$ cat src/rtl/inc_dec_pkg.sv
// Shared types and constants for the increment/decrement counter.
// State encoding, direction and arithmetic mode selects.
package inc_dec_pkg;

  typedef enum logic [1:0] {
    IDLE = 2'd0,
    RUN  = 2'd1,
    DONE = 2'd2
  } state_t;

  localparam logic MODE_WRAP = 1'b0;
  localparam logic MODE_SAT  = 1'b1;
  localparam logic DIR_DEC   = 1'b0;
  localparam logic DIR_INC   = 1'b1;

endpackage

$ cat src/rtl/inc_dec_alu.sv
// Combinational step unit: cnt +/- step with wrap or saturate.
// Flags report a carry/borrow that was wrapped or clamped.
module inc_dec_alu
  import inc_dec_pkg::*;
#(
  parameter int WIDTH = 8
) (
  input  logic [WIDTH-1:0] cnt,
  input  logic [WIDTH-1:0] step,
  input  logic             sel,
  input  logic             sat_mode,
  output logic [WIDTH-1:0] next,
  output logic             wrap,
  output logic             sat
);

  logic [WIDTH:0] res;

  always_comb begin
    res  = (sel == DIR_INC)
         ? {1'b0, cnt} + {1'b0, step}
         : {1'b0, cnt} - {1'b0, step};
    next = res[WIDTH-1:0];
    wrap = 1'b0;
    sat  = 1'b0;
    // Bit WIDTH is the carry on increment and the borrow on decrement
    if (res[WIDTH]) begin
      if (sat_mode == MODE_SAT) begin
        sat  = 1'b1;
        next = (sel == DIR_INC) ? '1 : '0;
      end else begin
        wrap = 1'b1;
      end
    end
  end

endmodule

$ cat src/rtl/inc_dec_counter.sv
// Up/down counter with free-run stepping and fixed-length bursts.
// Load overrides everything; a load during a burst aborts it silently.
module inc_dec_counter
  import inc_dec_pkg::*;
#(
  parameter int WIDTH = 8,
  parameter int LEN_W = 8
) (
  input  logic             clk,
  input  logic             rst_n,
  input  logic             en,
  input  logic             sel,
  input  logic [WIDTH-1:0] step,
  input  logic             sat_mode,
  input  logic             load,
  input  logic [WIDTH-1:0] load_val,
  input  logic             start,
  input  logic [LEN_W-1:0] burst_len,
  output logic [WIDTH-1:0] cnt,
  output logic             wrap,
  output logic             sat,
  output logic             at_max,
  output logic             at_min,
  output logic             busy,
  output logic             done
);

  state_t             state;
  logic [LEN_W-1:0]   rem;
  logic               l_sel;
  logic               l_mode;
  logic [WIDTH-1:0]   l_step;

  logic               a_sel;
  logic               a_mode;
  logic [WIDTH-1:0]   a_step;
  logic [WIDTH-1:0]   a_next;
  logic               a_wrap;
  logic               a_sat;

  // Bursts use the latched controls, free-run uses the live ones
  assign a_sel  = (state == RUN) ? l_sel  : sel;
  assign a_mode = (state == RUN) ? l_mode : sat_mode;
  assign a_step = (state == RUN) ? l_step : step;

  inc_dec_alu #(.WIDTH(WIDTH)) u_alu (
    .cnt      (cnt),
    .step     (a_step),
    .sel      (a_sel),
    .sat_mode (a_mode),
    .next     (a_next),
    .wrap     (a_wrap),
    .sat      (a_sat)
  );

  always_ff @(posedge clk) begin
    if (!rst_n) begin
      state  <= IDLE;
      cnt    <= '0;
      wrap   <= 1'b0;
      sat    <= 1'b0;
      rem    <= '0;
      l_sel  <= 1'b0;
      l_mode <= 1'b0;
      l_step <= '0;
    end else begin
      wrap <= 1'b0;
      sat  <= 1'b0;
      if (load) begin
        cnt   <= load_val;
        rem   <= '0;
        state <= IDLE;
      end else begin
        unique case (state)
          RUN: begin
            cnt  <= a_next;
            wrap <= a_wrap;
            sat  <= a_sat;
            rem  <= rem - LEN_W'(1);
            if (rem == LEN_W'(1))
              state <= DONE;
          end
          DONE: state <= IDLE;
          IDLE: begin
            if (start && burst_len != '0) begin
              l_sel  <= sel;
              l_mode <= sat_mode;
              l_step <= step;
              rem    <= burst_len;
              state  <= RUN;
            end else if (en) begin
              cnt  <= a_next;
              wrap <= a_wrap;
              sat  <= a_sat;
            end
          end
          default: state <= IDLE;
        endcase
      end
    end
  end

  assign at_max = &cnt;
  assign at_min = ~|cnt;
  assign busy   = (state == RUN);
  assign done   = (state == DONE);

endmodule

$ cat config.mk
export PLATFORM = asap7
export DESIGN_NAME = inc_dec_counter
export DESIGN_NICKNAME = d
export VERILOG_FILES = /design/src/rtl/inc_dec_pkg.sv /design/src/rtl/inc_dec_alu.sv /design/src/rtl/inc_dec_counter.sv
export SDC_FILE = /design/constraint.sdc
export NUM_CORES = 1
export LEC_CHECK = 0
export BUFFER_PORTS_ARGS = -buffer_cell BUFx2_ASAP7_75t_R
export CAP_MARGIN = 10
export CORE_ASPECT_RATIO = 0.75
export CORE_UTILIZATION = 40
export CORNER = BC
export CTS_BUF_LIST = BUFx16f_ASAP7_75t_R
export CTS_CLUSTER_SIZE = 14
export DETAILED_ROUTE_END_ITERATION = 10
export GPL_TIMING_DRIVEN = 0
export PLACE_DENSITY = 0.62
export SYNTH_ARGS = -nofsm -noshare
export SYNTH_HDL_FRONTEND = slang
export SYNTH_SLANG_ARGS = --single-unit
$ cat constraint.sdc
# times in ps, capacitances in fF
create_clock -name clk -period 800 [get_ports clk]
set_input_delay 120 -clock clk [delete_from_list [all_inputs] [get_ports clk]]
set_output_delay 120 -clock clk [all_outputs]
set_load 0.5 [all_outputs]
==> run summary, run 1 <==
status - complete, no violations
CTS root buf - BUFx16f
CP most frequent cell - OA21x2
top-count cell post-synth - AO21x1
CP max FO - 10
Worst-path clk slew - 7 ps
post-CTS setup buffer count - 0
Mean Syn Cell Area - 0.1221 sq um
unrepaired setup endpoints after global routing - false
largest net degree at the start of global routing - 11
Clock Latency Late Sink - 31 ps
Levels on crit path - 13
H-tree Lvls - 2
final hold violation count - 0
Slew HR - 80.01%
Synth top area share - 23.72%
CTS tree - built
setup violators final - 0
PwrDens - 5504 mW/mm^2
hold_buf cts - 0
CP endpoint - cnt[5]
I/O Pins - 45
die height - 10.32 um
GRT overflow - 0
Final Core Density - 48.87%
# diodes - 0
Worst setup EP type - flop
die area - 135.0 sq um
Num CTS Buffers - 5
starting density of the core - 41.34%
worst r2r src - state[0]
worst reg2reg setup slack - 419 ps
vias per cell - 7.123
Crit-path slowest cell - AND4x1
die span in x - 13.09 um
post_cts resized - 0
Core Box Area - 89.23 sq um
first-pass GRT wire length - 1.256 mm
fin crit share - 50.72%
clock sinks - 30
Post-DRT Antenna Nets - 0
Placer Congestion - 0.5412
Gate Count Post-Synth - 302
cell family with the largest share of critical-path delay - compound AO/OA/AOI/OAI gates
max-slew violations - 0
# nets final - 386
DRC - 0
syn_nets - 335
Worst Hold Class - flop to flop
Total GRT Usage - 7.223%
routed via count - 2949
Cell Chain, Critical Path - BUFx2, OA21x2, NOR2x1, AND2x2, XNOR2x2, FAx1, MAJx2, AO211x2, AO221x1, AO21x1, AND4x1, OA21x2, OA211x2
DP HPWL - 638.4 um
area leader, netlist - DFFHQNx1
maximum VDD drop - 0.002318 V
fin crit period - 405.8 ps
standard-cell rows - 30
crit path from - sel
Max Cap Viol - 0
crit path DAT - 426 ps
final setup skew - 1.834 ps
r2r endpoint - cnt[5]
synthesized area - 36.89 sq um
LEAKAGE - 28.19 nW
post-synth cell types - 40
DR iter-0 viols - 42
Post-synth ARST share - 0%
Clock Path Buffers - 2
max incr delay on CP - 34 ps
Post-synth top cells - AO21x1, DFFHQNx1, AND2x2, INVx1
Synth warnings - 1
post-synthesis register bit count - 30
largest cells by area after synthesis - DFFHQNx1, AO21x1, AND2x2, XNOR2x2, OA211x2
Total Wirelength - 797 um
vias in the first global route - 2601
pin slew with the least headroom to its limit - 63.97 ps
Critical Path RT - 820 ps
Buf/Inv on CP - 1
cells on worst reg2reg path - 14
IO buf count - 44
crit start category - input port
FMAX - 2464 MHz
Area growth syn-to-layout - 18.22%
Synth Flop Type - DFFHQNx1
share of the yosys chip area belonging to registers - 23.72%
TNS Setup - 0 ps
DR WL/cell - 1.925 um
share of cells above drive strength 1 - 44.92%
DR pass1 iterations - 4
CP Class - input port to flop
[power breakdown]
part	switching (mW)	internal (mW)	leakage [nW]
Sequential	0.00488	0.0625	4.87
Combinational	0.0386	0.0493	21.6
Clock	0.0270	0.0578	1.71
Total	0.0704	0.170	28.2
[metrics by stage]
step | instances | instance area [sq um] | hold WS (ps) | worst slack, ps | power (mW)
finish | 414 | 43.61 | 56.91 | 394.2 | 0.2400
global route | 414 | 43.61 | 58.20 | 386.1 | 0.2463
CTS | 414 | 43.61 | 56.97 | 394.8 | 0.2407
detailed placement | 406 | 41.84 | 56.19 | 359.3 | 0.1565
global placement | 406 | 41.84 | 56.50 | 360.9 | 0.1561
floorplan | 302 | 36.89 | 55.29 | 388.2 | 0.1435
[cell type report]
type	instances	area, sq um
fill	494	45.62
multi-input combinational	233	25.69
sequential	30	8.748
timing repair buffer	44	3.208
tap	60	1.750
clock buffer	5	1.604
buffer	15	1.341
inverter	24	1.108
clock inverter	3	0.1604
[registers in the layout, summed over array words and instances (netlist names)]
| name | flops |
|---|---|
| wrap | 1 |
| sat | 1 |
| state | 2 |
| rem | 8 |
| l_mode | 1 |
| cnt | 8 |
| l_sel | 1 |
| l_step | 8 |
[worst min-delay path, cell delays in order, from the launching register on]
cell,delay (ps)
DFFHQNx1,37
NAND2x1,7
OA211x2,23
[cells in the final DEF, fill, tap and decap left out, types with 5 or more instances in the layout]
cell type  instances
BUFx2             54
AO21x1            37
DFFHQNx1          30
AND2x2            25
INVx1             23
NAND2x1           17
OA21x2            17
OR3x1             17
AND3x1            16
OA211x2           16
XNOR2x2           13
AOI21x1            9
NOR2x1             8
AND4x1             6
OA31x2             6
BUFx16f            5
[kinds of logic after synthesis]
logic type | after synthesis | synth area share (%)
AO/OA/AOI/OAI | 106 | 33.64
AND/OR/NAND/NOR | 104 | 26.01
buffers and inverters | 39 | 6.640
flip-flops | 30 | 23.72
XOR/XNOR | 17 | 7.470
adder cells (fa/ha/maj) | 6 | 2.530
[metal layers]
| metal | GRT usage (%) | wire length [um] | part of all wire (%) |
|---|---|---|---|
| M7 | 0 | 0 | 0 |
| M6 | 0 | 0 | 0 |
| M5 | 2.201 | 27 | 3.4 |
| M4 | 2.657 | 76 | 9.5 |
| M3 | 11.36 | 320 | 40 |
| M2 | 19.53 | 374 | 47 |
[worst min path at each step]
stage | startpoint | slack (ps) | cells past startpoint | to
finish | l_step[6] | 57 | 2 | l_step[6]
CTS | l_step[7] | 57 | 2 | l_step[7]
floorplan | cnt[0] | 55 | 2 | cnt[0]
global route | l_sel | 58 | 2 | l_sel
global placement | l_step[3] | 56 | 2 | l_step[3]
detailed placement | l_step[7] | 56 | 2 | l_step[7]
Note: power is estimated with default switching activity, not from simulation.
==> run 2: changes to the inputs <==
PLACE_DENSITY = 0.64   (was 0.62)
clock period = 350 ps   (was 800 ps; I/O delays follow)
==> run 2 against run 1 <==
Against the previous run:
- clock power increased by 130%
- first-iteration DRC count increased by 71%
- worst setup slack worse by 380 ps
- core utilization increased by 0.56 points
- register-to-register slack worse by 410 ps
- sequential cell count unchanged
- die area unchanged
- total power rose by 130%
- sequential power up 130%
- wire length down 0.75%
- largest cell class unchanged
- highest routed layer unchanged
==> run summary, run 2 (synthesis gave the netlist of run 1 again) <==
status - complete, no violations
WHS - 43.04 ps (-13.87 ps)
cells on worst reg2reg path - 14 (unchanged)
unrepaired setup endpoints after global routing - false
Clock Path Buffers - 2 (unchanged)
Num CTS Buffers - 5 (unchanged)
GRT overflow - 0 (unchanged)
PwrDens - 12460 mW/mm^2 (+130%)
Worst setup EP type - flop
post-place setup slack - -16.45 ps (-375.7 ps)
Crit-path slowest cell - DFFHQNx1
fin crit period - 338.1 ps
Area growth syn-to-layout - 19.57%
Critical Path RT - 370 ps (-450 ps)
commonest non-fill, non-tap cells in the layout - BUFx2, AO21x1, DFFHQNx1
CP Class - flop to flop
die area - 135.0 sq um (unchanged)
largest registers - cnt: 8 flops, l_step: 8 flops, rem: 8 flops
crit path DAT - 359 ps (-67 ps)
CP max FO - 10 (unchanged)
final worst slack - 11.87 ps (-382.4 ps)
standard-cell rows - 30 (unchanged)
# diodes - 0 (unchanged)
die span in x - 13.09 um (unchanged)
share of cells above drive strength 1 - 46.65% (+1.7 points)
TNS Setup - 0 ps (unchanged)
Design Power - 0.5496 mW (+130%)
Worst Hold Class - input port to flop
pin slew with the least headroom to its limit - 58.15 ps (-5.821 ps)
DR iter-0 viols - 72 (+71%)
largest net degree at the start of global routing - 11 (unchanged)
DR WL/cell - 1.892 um (-1.7%)
crit start category - flop
H-tree Lvls - 2 (unchanged)
Max Cap Viol - 0 (unchanged)
IO buf count - 44 (unchanged)
max incr delay on CP - 38 ps (+4 ps)
leading cell type in the layout, fill and taps excluded - BUFx2
clock sinks - 30 (unchanged)
final hold violation count - 0 (unchanged)
vias per cell - 7.060 (-0.89%)
DR pass1 iterations - 4 (unchanged)
die height - 10.32 um (unchanged)
Post-DRT Antenna Nets - 0 (unchanged)
# nets final - 390 (+1.0%)
max-slew violations - 0 (unchanged)
starting density of the core - 41.34% (unchanged)
Core Box Area - 89.23 sq um (unchanged)
maximum VDD drop - 0.005796 V (+150%)
routed via count - 2951 (+0.068%)
vias in the first global route - 2715 (+4.4%)
Total Wirelength - 791 um (-0.75%)
Total GRT Usage - 7.303% (+0.079 points)
Slew HR - 81.83% (+1.8 points)
Worst-path clk slew - 8 ps (about the same)
CP most frequent cell - OA21x2
first-pass GRT wire length - 1.277 mm (+1.7%)
Clock Latency Late Sink - 32 ps (about the same)
DRC - 0 (unchanged)
final setup skew - 2.276 ps (+0.4422 ps)
fin crit share - 96.61%
Cells on Worst Hold Path - 2 (unchanged)
hold_buf cts - 0 (unchanged)
setup violators final - 0 (unchanged)
LEAKAGE - 28.82 nW (+2.2%)
DP HPWL - 644.9 um (+1.0%)
Cell Chain, Critical Path - BUFx6f, INVx3, OA21x2, NOR2x2, AND2x2, XNOR2x2, FAx1, MAJx2, AO211x2, AO221x1, AO21x1, AND4x2, OR3x1, OA21x2
CTS root buf - BUFx16f
Placer Congestion - 0.5356 (-1.0%)
I/O Pins - 45 (unchanged)
FMAX - 2957 MHz
CTS tree - built
## run 2: cell types whose count changed in the layout (fill, tap and decap cells not counted), sizes merged
cell	previous run	this run
BUF	64	68
## run 2: what timing repair did
item,4_1_cts,5_1_grt
setup buffers,4,0
setup endpoints to repair,8,8
resized for setup,1,0
pin swaps,3,3
## run 2: cell type report
cell class / count / area (sq um)
Buffer: 15 / 1.341
Clock buffer: 5 / 1.604
Clock inverter: 3 / 0.1604
Fill cell: 512 / 45.13
Inverter: 24 / 1.108
Multi-Input combinational cell: 233 / 25.82
Sequential cell: 30 / 8.763
Tap cell: 60 / 1.750
Timing Repair Buffer: 48 / 3.558
## run 2: worst max-delay path: cells and delay by family (launching register included)
kind,cells,cell delay [ps]
AO/OA/AOI/OAI,5,102
flip-flops,1,38
AND/OR/NAND/NOR,4,75
adder cells (fa/ha/maj),2,51
buffers and inverters,2,29
XOR/XNOR,1,26
## run 2: per-stage QoR
stage	cell area (sq um)	utilization, %	std cells
finish	44.10	49.43	418
global route	44.10	49.43	418
CTS	44.10	49.43	418
detailed placement	41.98	47.04	406
global placement	41.98	47.04	406
floorplan	37.02	-	302
## run 2: where the power goes
part           switching (mW)  total (mW)  internal, mW
Sequential             0.0110       0.154         0.143
Combinational          0.0891       0.203         0.114
Clock                  0.0604       0.192         0.132
Total                   0.160       0.550         0.389
## run 2: path summary, 6_finish.rpt
kind / startpoint / to / slack [ps]
max: state[1] / cnt[1] / 12
max reg2reg: state[1] / cnt[1] / 12
min reg2reg: l_step[3] / l_step[3] / 57
min: step[5] / l_step[5] / 43
## run 2: layer usage
layer  up-vias  GRT usage [%]  wire length, um
M1        1197              -                -
M2        1560          19.88              368
M3         166          11.87              316
M4          28          2.566               82
M5           0          1.689               24
M6           0              0                0
M7           -              0                0
==> run 3: changes to the inputs <==
CAP_MARGIN = 30   (was 10)
CELL_PAD_IN_SITES_DETAIL_PLACEMENT = 0   (was unset)
CELL_PAD_IN_SITES_GLOBAL_PLACEMENT = 1   (was unset)
CORE_ASPECT_RATIO = 0.6   (was 0.75)
PLACE_DENSITY = 0.78   (was 0.64)
==> run 3 against run 2 <==
Against the previous run:
- via count up 0.34%
- combinational power is essentially flat
- design area down 0.33%
- critical path type unchanged
- sequential cell count is the same
- sequential power about the same
- global-route usage is 0.25 points higher
- final cell count shrank 1.4%
- clock power is essentially flat
- largest power group unchanged
- sequential share of layout area rose by 0.066 points
- worst setup slack got worse by 0.60 ps
- clock skew shrank 0.17 ps
- total power about the same
==> run summary, run 3 (synthesis gave the netlist of run 1 again) <==
final worst slack - 11.27 ps (-0.6026 ps)
status - complete, no violations
pin slew with the least headroom to its limit - 61.34 ps (+3.191 ps)
CTS tree - built
H-tree Lvls - 2 (unchanged)
DP Area - 41.80 sq um (-0.42%)
Clock Path Buffers - 2 (unchanged)
Post-DRT Antenna Nets - 0 (unchanged)
FMAX - 2952 MHz (-0.18%)
final hold violation count - 0 (unchanged)
LEAKAGE - 28.91 nW (+0.30%)
# diodes - 0 (unchanged)
share of cells above drive strength 1 - 46.65% (unchanged)
Non-Filler Instances - 412 (-1.4%)
unrepaired setup endpoints after global routing - false
maximum VDD drop - 0.003302 V (-43%)
# nets final - 391 (+0.26%)
Seq. cell area - 8.763 sq um (unchanged)
Top Layer Used - M5
largest net degree at the start of global routing - 11 (unchanged)
placed cell count - 400 (-1.5%)
Area growth syn-to-layout - 19.17%
die span in x - 14.40 um (+10%)
Max Cap Viol - 0 (unchanged)
GRT overflow - 0 (unchanged)
DRC - 0 (unchanged)
I/O Pins - 45 (unchanged)
starting density of the core - 40.92% (-0.42 points)
Clock Latency Late Sink - 31 ps (about the same)
clock sinks - 30 (unchanged)
leading cell type in the layout, fill and taps excluded - BUFx2
standard-cell rows - 27 (-10%)
Num CTS Buffers - 5 (unchanged)
hold_buf cts - 0 (unchanged)
PwrDens - 12500 mW/mm^2 (+0.28%)
CP Class - flop to flop
die area - 135.9 sq um (+0.64%)
DR pass1 iterations - 3 (-1)
Total GRT Usage - 7.554% (+0.25 points)
Worst Hold Class - input port to flop
post-place setup slack - -16.81 ps (-0.3641 ps)
Worst setup EP type - flop
IO buf count - 44 (unchanged)
fin crit share - 96.78% (+0.17 points)
first-pass GRT wire length - 1.287 mm (+0.78%)
Final Cell Area - 43.96 sq um (-0.33%)
Critical Path RT - 371 ps (about the same)
DP HPWL - 672.5 um (+4.3%)
die height - 9.438 um (-8.5%)
M4 wire len - 76 um (-7.3%)
vias per cell - 7.187 (+1.8%)
crit start category - flop
fin crit period - 338.7 ps (+0.6026 ps)
Total Wirelength - 840 um (+6.2%)
M3 Wirelength - 316 um (unchanged)
commonest non-fill, non-tap cells in the layout - BUFx2, AO21x1, DFFHQNx1
Design Power - 0.5493 mW (about the same)
hold path start - step[6]
area of the multi-input gates - 25.82 sq um (unchanged)
Placer Congestion - 0.5736 (+7.1%)
DR WL/cell - 2.039 um (+7.7%)
largest registers - cnt: 8 flops, l_step: 8 flops, rem: 8 flops
DR iter-0 viols - 49 (-32%)
Core Box Area - 90.15 sq um (+1.0%)
vias in the first global route - 2644 (-2.6%)
final setup skew - 2.101 ps (-0.1749 ps)
crit path from - state[1]
crit path DAT - 359 ps (about the same)
max-slew violations - 0 (unchanged)
# fillers - 475 (-7.2%)
routed via count - 2961 (+0.34%)
worst r2r src - state[1]
WL M2 - 427 um (+16%)
CTS root buf - BUFx16f
setup violators final - 0 (unchanged)
Worst-path clk slew - 8 ps (about the same)
Slew HR - 80.83% (-1.0 points)
CP max FO - 10 (unchanged)
run 3: final timing paths:
path,slack [ps],cells past startpoint,to
hold reg to reg,57,2,l_step[6]
setup reg to reg,11,15,cnt[5]
setup / recovery,11,15,cnt[5]
hold / removal,43,2,l_step[6]
run 3: repair_timing:
action | CTS | global route
resized for setup | 1 | 0
pin swaps | 4 | 2
endpoints found under the setup margin | 8 | 8
setup buffers | 5 | 0
run 3: report_power, final:
part           internal, mW  switching (mW)
registers             0.143          0.0112
clock network         0.131          0.0591
logic                 0.114          0.0906
run 3: worst max-delay path, stage by stage, from the launching register on:
cell and delay, ps:
DFFHQNx1 37, BUFx6f 18, INVx3 11, OA21x2 23
NOR2x2 9, AND2x2 15, XNOR2x2 26, FAx1 27
MAJx2 25, AO211x2 24, AO221x1 21, AND3x2 22
BUFx6f 15, OA31x2 18, OA21x2 15, OA211x2 19
run 3: layer usage:
metal | global-route usage [%] | up-vias
M6 | 0 | 0
M7 | 0 | -
M1 | - | 1199
M2 | 21.35 | 1584
M3 | 11.41 | 150
M4 | 2.623 | 28
M5 | 1.577 | 0
run 3: through the flow:
| stage | hold WS [ps] | TNS [ps] | utilization [%] |
|---|---|---|---|
| CTS | 42.44 | 0 | 48.76 |
| global route | 42.75 | 0 | 48.76 |
| global placement | 56.38 | -104.8 | 46.37 |
| finish | 43.44 | 0 | 48.76 |
| detailed placement | 56.29 | -109.3 | 46.37 |
| floorplan | 55.29 | 0 | - |
run 3: final cells by class:
type | instances | share of cell area [%]
timing repair buffer | 49 | 8.292
clock inverter | 2 | 0.2322
clock buffer | 5 | 3.648
buffer | 15 | 3.051
tap | 54 | 3.582
sequential | 30 | 19.93
inverter | 24 | 2.521
multi-input combinational | 233 | 58.74
